===== config.mk =====
export PLATFORM = asap7
export DESIGN_NAME = uart_rx_buffer
export DESIGN_NICKNAME = d
export VERILOG_FILES = /design/src/rtl/uart_pkg.sv /design/src/rtl/uart_sync_fifo.sv /design/src/rtl/uart_rx_buffer.sv
export SDC_FILE = /design/constraint.sdc
export NUM_CORES = 1
export LEC_CHECK = 0
export BUFFER_PORTS_ARGS = -buffer_cell BUFx2_ASAP7_75t_R
export CORE_MARGIN = 0.75
export CORE_UTILIZATION = 45
export CORNER = WC
export CTS_BUF_LIST = BUFx8_ASAP7_75t_R
export DETAILED_ROUTE_END_ITERATION = 16
export GPL_TIMING_DRIVEN = 1
export SKIP_LAST_GASP = 1
export SLEW_MARGIN = 20
export SYNTH_ARGS = -nofsm -noshare
export SYNTH_HDL_FRONTEND = slang
export SYNTH_SLANG_ARGS = --single-unit

===== constraint.sdc =====
# times in ps, capacitances in fF
create_clock -name gclk -period 950 [get_ports gclk]
set_input_delay 285 -clock gclk [delete_from_list [all_inputs] [get_ports gclk]]
set_output_delay 285 -clock gclk [all_outputs]
set_load 2 [all_outputs]

===== src/rtl/uart_pkg.sv =====
// Shared UART types and constants for the receive path.
package uart_pkg;

  typedef logic [7:0] uart_byte_t;

  localparam int FERR_CNT_MAX  = 255;
  localparam int UART_RX_DEPTH = 16;

  // One receiver strobe: the byte plus its framing-error flag.
  typedef struct packed {
    uart_byte_t data;
    logic       ferr;
  } uart_rx_beat_t;

  function automatic logic [7:0] ferr_sat_inc(input logic [7:0] v);
    return (v == 8'(FERR_CNT_MAX)) ? v : v + 8'd1;
  endfunction

endpackage


===== src/rtl/uart_sync_fifo.sv =====
// First-word-fall-through synchronous FIFO with wrap-bit pointers.
module uart_sync_fifo #(
  parameter int DEPTH = 16,
  parameter int W     = 8,
  parameter int CW    = $clog2(DEPTH) + 1
) (
  input  logic          gclk,
  input  logic          grst_n,
  input  logic          push_i,
  input  logic          pop_i,
  input  logic [W-1:0]  wdata_i,
  output logic [W-1:0]  rdata_o,
  output logic          empty_o,
  output logic          full_o,
  output logic [CW-1:0] count_o
);

  localparam int AW = CW - 1;

  logic [W-1:0]  mem_q [DEPTH];
  logic [CW-1:0] wr_ptr_q, wr_ptr_d;
  logic [CW-1:0] rd_ptr_q, rd_ptr_d;
  logic          push_ok, pop_ok;

  assign empty_o = (wr_ptr_q == rd_ptr_q);
  assign full_o  = (wr_ptr_q[AW-1:0] == rd_ptr_q[AW-1:0]) &&
                   (wr_ptr_q[AW] != rd_ptr_q[AW]);
  assign count_o = wr_ptr_q - rd_ptr_q;
  assign rdata_o = mem_q[rd_ptr_q[AW-1:0]];

  // A pop frees the slot the same cycle, so a full FIFO still accepts a push.
  assign pop_ok  = pop_i & ~empty_o;
  assign push_ok = push_i & (~full_o | pop_ok);

  always_comb begin
    wr_ptr_d = wr_ptr_q;
    rd_ptr_d = rd_ptr_q;
    if (push_ok) wr_ptr_d = wr_ptr_q + CW'(1);
    if (pop_ok)  rd_ptr_d = rd_ptr_q + CW'(1);
  end

  always_ff @(posedge gclk or negedge grst_n) begin
    if (!grst_n) begin
      wr_ptr_q <= '0;
      rd_ptr_q <= '0;
    end else begin
      wr_ptr_q <= wr_ptr_d;
      rd_ptr_q <= rd_ptr_d;
    end
  end

  always_ff @(posedge gclk) begin
    if (push_ok) mem_q[wr_ptr_q[AW-1:0]] <= wdata_i;
  end

endmodule


===== src/rtl/uart_rx_buffer.sv =====
// Receive byte buffer: framing-error filter, FWFT queue, overflow and error-count flags.
module uart_rx_buffer
  import uart_pkg::*;
#(
  parameter int DEPTH    = UART_RX_DEPTH,
  parameter bit DROP_ERR = 1'b1,
  parameter int CW       = $clog2(DEPTH) + 1
) (
  input  logic          gclk,
  input  logic          grst_n,
  input  uart_byte_t    in_data,
  input  logic          in_valid,
  input  logic          in_ferr,
  output uart_byte_t    out_data,
  output logic          out_valid,
  input  logic          out_ready,
  output logic [CW-1:0] count,
  output logic          overflow,
  output logic [7:0]    ferr_cnt,
  input  logic          clr_flags
);

  uart_rx_beat_t beat;
  logic          empty, full;
  logic          good, pop, push, ferr_evt;
  logic          overflow_q, overflow_d;
  logic [7:0]    ferr_cnt_q, ferr_cnt_d;

  assign beat     = '{data: in_data, ferr: in_ferr};
  assign ferr_evt = in_valid & beat.ferr;
  assign good     = in_valid & ~(beat.ferr & DROP_ERR);
  assign pop      = out_valid & out_ready;
  assign push     = good & (~full | pop);

  uart_sync_fifo #(
    .DEPTH (DEPTH),
    .W     ($bits(uart_byte_t)),
    .CW    (CW)
  ) u_fifo (
    .gclk    (gclk),
    .grst_n  (grst_n),
    .push_i  (push),
    .pop_i   (pop),
    .wdata_i (beat.data),
    .rdata_o (out_data),
    .empty_o (empty),
    .full_o  (full),
    .count_o (count)
  );

  assign out_valid = ~empty;

  // A set/increment in the same cycle as clr_flags wins over the clear.
  always_comb begin
    overflow_d = overflow_q;
    ferr_cnt_d = ferr_cnt_q;
    if (clr_flags) begin
      overflow_d = 1'b0;
      ferr_cnt_d = '0;
    end
    if (good & full & ~pop) overflow_d = 1'b1;
    if (ferr_evt) ferr_cnt_d = clr_flags ? 8'd1 : ferr_sat_inc(ferr_cnt_q);
  end

  always_ff @(posedge gclk or negedge grst_n) begin
    if (!grst_n) begin
      overflow_q <= 1'b0;
      ferr_cnt_q <= '0;
    end else begin
      overflow_q <= overflow_d;
      ferr_cnt_q <= ferr_cnt_d;
    end
  end

  assign overflow = overflow_q;
  assign ferr_cnt = ferr_cnt_q;

endmodule

==> impl_metrics.env, run 1 <==
export IMPL_synth_common_cells="DFFHQNx1, NAND2x1, INVx1, OAI22x1, OA211x2"
export IMPL_num_rows=56
export IMPL_diodes=0
export IMPL_drc=0
export IMPL_synthDistinctLibCells=39
export IMPL_start_util_pct=45.7
export IMPL_cts_max_level=4
export IMPL_cts_hold_buf=0
export IMPL_worstSkewPairLatency_ps=92
export IMPL_ant_nets=0
export IMPL_dieArea_um2=283
export IMPL_vdd_ir_drop_worst_uv=3200
export IMPL_hold_path_end="u_fifo.mem_q[0][6]"
export IMPL_via_count=7131
export IMPL_cts_root_buf="BUFx8"
export IMPL_cts_resized_gates=0
export IMPL_power_leakage_nw=1160
export IMPL_syn_area_per_cell_um2=0.137
export IMPL_critical_path_arrival_ps=639
export IMPL_grt_usage_pct=9.91
export IMPL_power_density_nw_per_um2=7090
export IMPL_critPathLaunch="u_fifo.rd_ptr_q[1]"
export IMPL_crit_path_start_kind="flop"
export IMPL_cts_max_path_buffers=2
export IMPL_grt_overflow_total=0
export IMPL_timing_hold_worst_path_depth=1
export IMPL_path_clk_slew_ps=26
export IMPL_slew_headroom_pct=23.8
export IMPL_fin_util_pct=49.1
export IMPL_drive_above_1_share_pct=30.4
export IMPL_io_buffers=36
export IMPL_coreArea_um2=231
export IMPL_crit_required_ps=665
export IMPL_ys_ff_latch=147
export IMPL_io_pins=37
export IMPL_yosysTopAreaCellShare_pct=35.4
export IMPL_yosysTopAreaCell="DFFHQNx1"
export IMPL_fin_skew_ps=6.16
export IMPL_dpl_hpwl_mm=1.55
export IMPL_tightestPinTransition_ps=244
export IMPL_drtPass1Iterations=2
export IMPL_rrSetupSlack_ps=218
export IMPL_setup_tns_final_ps=0
export IMPL_synth_warnings=1
export IMPL_async_flop_share_pct=12.9
export IMPL_cap_viol_max_count=0
export IMPL_final_max_slew_viol_count=0
export IMPL_die_w_um=16.8
export IMPL_yosys_cell_count_top_type="DFFHQNx1"
export IMPL_yosysSeqAreaShare_pct=42.2
export IMPL_finalWirelength_mm=2.28
export IMPL_finalHoldViolations=0
export IMPL_r2r_cells=6
export IMPL_cts_tree="built"
export IMPL_grt_pass1_wl_mm=3.50
export IMPL_end_kind="output pin"
export IMPL_cts_sinks=147
export IMPL_nets=813
export IMPL_cts_setup_buffers=0
export IMPL_worstHoldStart="u_fifo.mem_q[0][6]"
export IMPL_ys_top_cells_by_area="DFFHQNx1, NAND2x1, OAI22x1, DFFASRHQNx1, OA211x2"
export IMPL_syn_inst=770
export IMPL_drt_iter0_drc=111
export IMPL_wl_per_cell_um=2.47
export IMPL_grt_setup_unrepaired="false"
export IMPL_period_share_pct=97.2
export IMPL_worstSetupPathType="flop to output pin"
export IMPL_grt_max_degree=52
export IMPL_gp_congestion=0.558
export IMPL_fmax_mhz=1080
export IMPL_worstPathMaxFanout=19
export IMPL_netlist_area_um2=106
export IMPL_fin_crit_ps=924
export IMPL_outcome="finished clean"
export IMPL_area_growth_pct=7.38
export IMPL_min_path_type="flop to flop"
export IMPL_r2r_end="u_fifo.mem_q[0][2]"
export IMPL_cts_buffers_inserted=17
export IMPL_die_h_um=16.8
export IMPL_reg2reg_from="u_fifo.rd_ptr_q[1]"
export IMPL_ys_flop_type="DFFHQNx1"
export IMPL_setup_viol=0
export IMPL_grt_pass1_vias=6478
export IMPL_vias_per_cell=7.73
-- report_power, final --
part	switching, W	internal [W]
sequential	0.0000620	0.000266
clock	0.0000623	0.0000552
combinational	0.000170	0.000187
-- worst max-delay path: stages (launching register included) --
cell and delay, ps:
DFFASRHQNx1 165, BUFx2 110, XNOR2x1 55, AND4x2 99
AND2x2 56, INVx1 23, BUFx2 37
-- state kept, by name, indices dropped and copies added (netlist names) --
signal,count
u_fifo.mem_q,128
ferr_cnt,8
u_fifo.rd_ptr_q,5
u_fifo.wr_ptr_q,5
overflow,1
-- routing by layer --
metal	track usage [%]	routed length, um	part of all wire [%]	vias up
M7	0	0	0	-
M6	0	0	0	0
M5	1.74	42	1.8	0
M4	2.92	199	8.7	54
M3	20.1	1110	49	403
M2	23.5	921	40	4001
M1	-	-	-	2673
-- worst max-delay path by stage --
stage | to | slack (ps) | depth (start not counted)
after floorplan | count[4] | 180 | 9
after detailed placement | out_valid | 122 | 6
after CTS | out_valid | 19 | 6
after global placement | out_valid | 131 | 6
after global routing | out_valid | 0.08 | 6
final | out_valid | 26 | 6
-- cell type report --
class                      count  area (um^2)
clock buffer                  17         2.97
tie                           19        0.831
tap                          112         3.27
fill                        1158          118
clock inverter                15         2.32
multi-input combinational    488         52.4
timing repair buffer          50         3.78
inverter                      74         3.28
sequential                   147         44.5
-- cells in the final DEF (no fill, tap or decap), drive strengths merged, types with 11 or more instances in the layout --
master / count
DFFHQN: 128
AND2: 27
XNOR2: 12
AOI21: 11
TIEHI: 19
OR4: 16
OA21: 43
NAND2: 116
INV: 85
AO21: 54
OA211: 51
BUF: 67
OAI22: 64
DFFASRHQN: 19
NOR2: 41
-- per-stage QoR --
step	area [um^2]	worst slack (ps)	power (W)	cells	hold slack [ps]
CTS	113	19.1	0.000805	920	77.3
detailed placement	108	122	0.000689	888	77.3
global placement	108	131	0.000686	888	76.9
floorplan	106	180	0.000637	788	74.0
finish	113	26.5	0.000803	922	77.6
global route	113	0.0818	0.000831	922	79.5
-- cell families after synthesis --
family                   after synthesis  share of synthesized area [%]
adder cells (fa/ha/maj)                4                          0.635
AND/OR/NAND/NOR                      230                           20.0
XOR/XNOR                              13                           2.03
AO/OA/AOI/OAI                        241                           26.9
flip-flops                           147                           42.2
other                                  1                         0.0414
buffers and inverters                134                           8.20
Power figures use the tool's default switching activity.
==> inputs of run 2 (changes only) <==
--- a/config.mk
+++ b/config.mk
@@ -6,12 +6,16 @@
 export NUM_CORES = 1
 export LEC_CHECK = 0
 export BUFFER_PORTS_ARGS = -buffer_cell BUFx2_ASAP7_75t_R
+export CELL_PAD_IN_SITES_DETAIL_PLACEMENT = 1
+export CELL_PAD_IN_SITES_GLOBAL_PLACEMENT = 2
+export CORE_ASPECT_RATIO = 0.9
 export CORE_MARGIN = 0.75
-export CORE_UTILIZATION = 45
+export CORE_UTILIZATION = 43
 export CORNER = WC
 export CTS_BUF_LIST = BUFx8_ASAP7_75t_R
 export DETAILED_ROUTE_END_ITERATION = 16
 export GPL_TIMING_DRIVEN = 1
+export PLACE_DENSITY_LB_ADDON = 0.1
 export SKIP_LAST_GASP = 1
 export SLEW_MARGIN = 20
 export SYNTH_ARGS = -nofsm -noshare
==> impl_metrics.env, run 2 (synthesized netlist as in run 1, its figures left out) <==
export IMPL_outcome="finished clean"
export IMPL_end_kind="output pin"
export IMPL_cts_max_level=4
export IMPL_final_fill_count=1478
export IMPL_start_util_pct=44.0
export IMPL_tightestPinTransition_ps=234
export IMPL_diodes=0
export IMPL_cts_resized_gates=0
export IMPL_io_pins=37
export IMPL_area_growth_pct=8.23
export IMPL_timing_hold_worst_path_depth=1
export IMPL_layout_common_cells="DFFHQNx1, NAND2x1, INVx1"
export IMPL_via_count=7060
export IMPL_fmax_mhz=1120
export IMPL_fin_crit_ps=891
export IMPL_grt_max_degree=52
export IMPL_hold_path_end="u_fifo.mem_q[5][0]"
export IMPL_final_common_cell="DFFHQNx1"
export IMPL_cap_viol_max_count=0
export IMPL_period_share_pct=93.8
export IMPL_cts_max_path_buffers=2
export IMPL_largest_reg_flops=128
export IMPL_io_buffers=36
export IMPL_cts_setup_buffers=0
export IMPL_grt_setup_unrepaired="false"
export IMPL_num_rows=54
export IMPL_coreArea_um2=240
export IMPL_power_total_w=0.000810
export IMPL_critical_path_slowest_cell="DFFASRHQNx1"
export IMPL_final_max_slew_viol_count=0
export IMPL_dieArea_um2=295
export IMPL_setup_viol=0
export IMPL_path_clk_slew_ps=28
export IMPL_grt_pass1_wl_mm=3.63
export IMPL_dpl_hpwl_mm=1.64
export IMPL_cts_tree="built"
export IMPL_crit_required_ps=665
export IMPL_worstPathMaxFanout=27
export IMPL_worstHoldStart="u_fifo.mem_q[5][0]"
export IMPL_finalWirelength_mm=2.38
export IMPL_grt_usage_pct=9.94
export IMPL_die_h_um=16.4
export IMPL_slew_headroom_pct=26.9
export IMPL_crit_chain="BUFx2 -> XNOR2x1 -> AND4x2 -> AND2x2 -> INVx1 -> BUFx2"
export IMPL_drt_iter0_drc=141
export IMPL_gp_congestion=0.580
export IMPL_vias_per_cell=7.70
export IMPL_setup_tns_final_ps=0
export IMPL_drive_above_1_share_pct=30.3
export IMPL_r2r_cells=6
export IMPL_grt_pass1_vias=6543
export IMPL_vdd_ir_drop_worst_uv=4820
export IMPL_grt_overflow_total=0
export IMPL_die_w_um=18.0
export IMPL_max_stage_delay_ps=116
export IMPL_critical_path_arrival_ps=606
export IMPL_power_density_nw_per_um2=7090
export IMPL_worstSetupPathType="flop to output pin"
export IMPL_cts_hold_buf=0
export IMPL_fin_skew_ps=6.44
export IMPL_crit_buf_inv=3
export IMPL_reg2reg_from="u_fifo.rd_ptr_q[1]"
export IMPL_multi_input_area_um2=52.4
export IMPL_power_leakage_nw=1170
export IMPL_crit_path_start_kind="flop"
export IMPL_min_path_type="flop to flop"
export IMPL_nets=812
export IMPL_drc=0
export IMPL_drtPass1Iterations=3
export IMPL_finalHoldViolations=0
export IMPL_ant_nets=0
export IMPL_worstSkewPairLatency_ps=91
export IMPL_seq_area_um2=44.5
export IMPL_wl_per_cell_um=2.60
export IMPL_rrSetupSlack_ps=255
export IMPL_cts_buffers_inserted=17
export IMPL_path_common_cell="BUFx2"
export IMPL_cp_top_family="buffers and inverters"
export IMPL_cts_root_buf="BUFx8"
export IMPL_cts_sinks=147
export IMPL_r2r_end="u_fifo.mem_q[4][5]"
[run 2: per-stage QoR]
stage,setup slack (ps),hold WS (ps),utilization (%),instance area (um^2),instances
6_report,58.6,77.8,47.6,114,917
5_1_grt,36.3,79.4,47.6,114,917
4_1_cts,52.5,77.8,47.4,114,913
3_5_place_dp,156,77.1,44.8,107,881
3_3_place_gp,162,77.1,44.7,107,881
2_1_floorplan,180,74.0,-,106,788
[run 2: final cells by class]
| type | instances | area share [%] |
|---|---|---|
| tap | 108 | 2.76 |
| inverter | 74 | 2.87 |
| sequential | 147 | 39.0 |
| clock inverter | 14 | 2.77 |
| timing repair buffer | 49 | 3.31 |
| multi-input combinational | 488 | 45.8 |
| clock buffer | 18 | 2.76 |
| tie | 19 | 0.727 |
[run 2: worst max-delay path by stage]
stage	from	endpoint	slack (ps)	cells past startpoint
after floorplan	u_fifo.rd_ptr_q[0]	count[4]	180	9
after global placement	u_fifo.rd_ptr_q[0]	out_data[2]	162	7
after detailed placement	u_fifo.rd_ptr_q[0]	out_data[5]	156	7
after CTS	u_fifo.rd_ptr_q[0]	out_data[5]	53	7
after global routing	u_fifo.rd_ptr_q[1]	out_valid	36	6
final	u_fifo.rd_ptr_q[1]	out_valid	59	6
[run 2: worst reg2reg max path, stage delays in order (launching register included)]
cell and delay (ps):
DFFASRHQNx1 116, BUFx2 114, XNOR2x1 67, AND4x2 100, AO21x2 125, NOR2x2 106
OAI22x1 38
[run 2: routing by layer]
layer	wire length, um	GRT usage [%]
M4	155	2.24
M2	1090	25.6
M5	30	1.81
M3	1100	18.9
M7	0	0
M6	0	0
[run 2: power breakdown]
group / internal (W) / switching, W / total, W
sequential: 0.000266 / 0.0000595 / 0.000326
clock: 0.0000590 / 0.0000652 / 0.000124
combinational: 0.000186 / 0.000173 / 0.000359
total: 0.000511 / 0.000297 / 0.000810
==> inputs of run 3 (changes only) <==
--- a/config.mk
+++ b/config.mk
@@ -16,6 +16,7 @@
 export DETAILED_ROUTE_END_ITERATION = 16
 export GPL_TIMING_DRIVEN = 1
 export PLACE_DENSITY_LB_ADDON = 0.1
+export REMOVE_ABC_BUFFERS = 1
 export SKIP_LAST_GASP = 1
 export SLEW_MARGIN = 20
 export SYNTH_ARGS = -nofsm -noshare
==> constraint.sdc (replaced) <==
# times in ps, capacitances in fF
create_clock -name gclk -period 950 [get_ports gclk]
set_input_delay 285 -clock gclk [delete_from_list [all_inputs] [get_ports gclk]]
set_output_delay 285 -clock gclk [all_outputs]
set_load 10 [all_outputs]
==> impl_metrics.env, run 3 (synthesized netlist as in run 1, its figures left out) <==
export IMPL_finalNonFillerCells=927
export IMPL_fin_crit_ps=897
export IMPL_dp_cells=887
export IMPL_worstSkewPairLatency_ps=92
export IMPL_cts_setup_buffers=0
export IMPL_layout_common_cells="DFFHQNx1, NAND2x1, INVx1"
export IMPL_wl_per_cell_um=2.65
export IMPL_cts_tree="built"
export IMPL_min_path_type="flop to flop"
export IMPL_drt_iter0_drc=219
export IMPL_path_clk_slew_ps=25
export IMPL_fin_ws_ps=52.6
export IMPL_vias_per_cell=7.75
export IMPL_power_leakage_nw=1190
export IMPL_end_kind="output pin"
export IMPL_area_growth_pct=7.72
export IMPL_tightestPinTransition_ps=229
export IMPL_final_common_cell="DFFHQNx1"
export IMPL_finalWirelength_mm=2.46
export IMPL_cts_root_buf="BUFx8"
export IMPL_hold_ws_ps=77.4
export IMPL_ant_nets=0
export IMPL_grt_setup_unrepaired="false"
export IMPL_drtPass1Iterations=4
export IMPL_drive_above_1_share_pct=30.9
export IMPL_grt_pass1_wl_mm=3.71
export IMPL_grt_overflow_total=0
export IMPL_slew_headroom_pct=28.4
export IMPL_seq_area_um2=44.5
export IMPL_vdd_ir_drop_worst_uv=4800
export IMPL_crit_required_ps=665
export IMPL_io_pins=37
export IMPL_finalHoldViolations=0
export IMPL_gp_congestion=0.537
export IMPL_worstPathMaxFanout=24
export IMPL_cts_buffers_inserted=17
export IMPL_pre_cts_ws_ps=158
export IMPL_crit_path_start_kind="flop"
export IMPL_diodes=0
export IMPL_grt_usage_pct=10.2
export IMPL_coreArea_um2=240
export IMPL_die_h_um=16.4
export IMPL_cts_sinks=147
export IMPL_period_share_pct=94.5
export IMPL_dpl_hpwl_mm=1.65
export IMPL_fmax_mhz=1110
export IMPL_via_count=7187
export IMPL_cts_max_path_buffers=2
export IMPL_largest_reg_flops=128
export IMPL_setup_viol=0
export IMPL_rrSetupSlack_ps=217
export IMPL_stdcell_area_um2=114
export IMPL_final_max_slew_viol_count=0
export IMPL_fin_util_pct=47.4
export IMPL_outcome="finished clean"
export IMPL_cts_hold_buf=0
export IMPL_fin_skew_ps=5.59
export IMPL_start_util_pct=44.0
export IMPL_power_density_nw_per_um2=7650
export IMPL_nets=822
export IMPL_num_rows=54
export IMPL_worstSetupPathType="flop to output pin"
export IMPL_grt_max_degree=52
export IMPL_cts_max_level=4
export IMPL_drc=0
export IMPL_final_fill_count=1521
export IMPL_critical_path_arrival_ps=612
export IMPL_grt_pass1_vias=6622
export IMPL_io_buffers=36
export IMPL_multi_input_area_um2=52.4
export IMPL_dieArea_um2=295
export IMPL_cts_resized_gates=0
export IMPL_cap_viol_max_count=0
export IMPL_place_area_um2=108
export IMPL_die_w_um=18.0
run 3: path summary, 6_finish.rpt:
kind | end | cells past startpoint | startpoint
max | out_data[1] | 7 | u_fifo.rd_ptr_q[0]
min | u_fifo.mem_q[2][7] | 1 | u_fifo.mem_q[2][7]
max reg2reg | u_fifo.mem_q[0][3] | 7 | u_fifo.rd_ptr_q[0]
min reg2reg | u_fifo.mem_q[2][7] | 1 | u_fifo.mem_q[2][7]
max in group asynchronous | u_fifo.rd_ptr_q[3] | 1 | grst_n
min in group asynchronous | ferr_cnt[5] | 1 | grst_n
run 3: layout make-up:
type                            count  share of cell area, %
Tap cell                          108                   2.77
Inverter                           74                   2.88
Multi-Input combinational cell    488                   46.0
Clock inverter                     13                   1.30
Clock buffer                       19                   2.92
Tie cell                           19                  0.731
Timing Repair Buffer               59                   4.19
Sequential cell                   147                   39.2
run 3: power by group:
| part | internal, W | switching, W |
|---|---|---|
| clock network | 0.0000592 | 0.0000604 |
| logic | 0.000189 | 0.000233 |
| registers | 0.000266 | 0.0000611 |
run 3: per-layer routing:
layer	wire, um	part of all wire (%)	track usage (%)
M2	1050	43	25.0
M3	1220	50	20.7
M4	158	6.4	2.22
M5	29	1.2	1.80
M6	0	0	0
M7	0	0	0
run 3: worst max-delay path, stage by stage (launching register included):
cell,delay (ps)
DFFASRHQNx1,101
INVx2,80
BUFx6f,68
NAND2x1,19
OA211x2,57
OR4x1,61
AO222x2,64
BUFx2,57
run 3: metrics by stage:
step	total power (W)	TNS (ps)
after global routing	0.000899	0
after global placement	0.000749	0
final	0.000870	0
after detailed placement	0.000754	0
after CTS	0.000872	0
after floorplan	0.000683	-2476
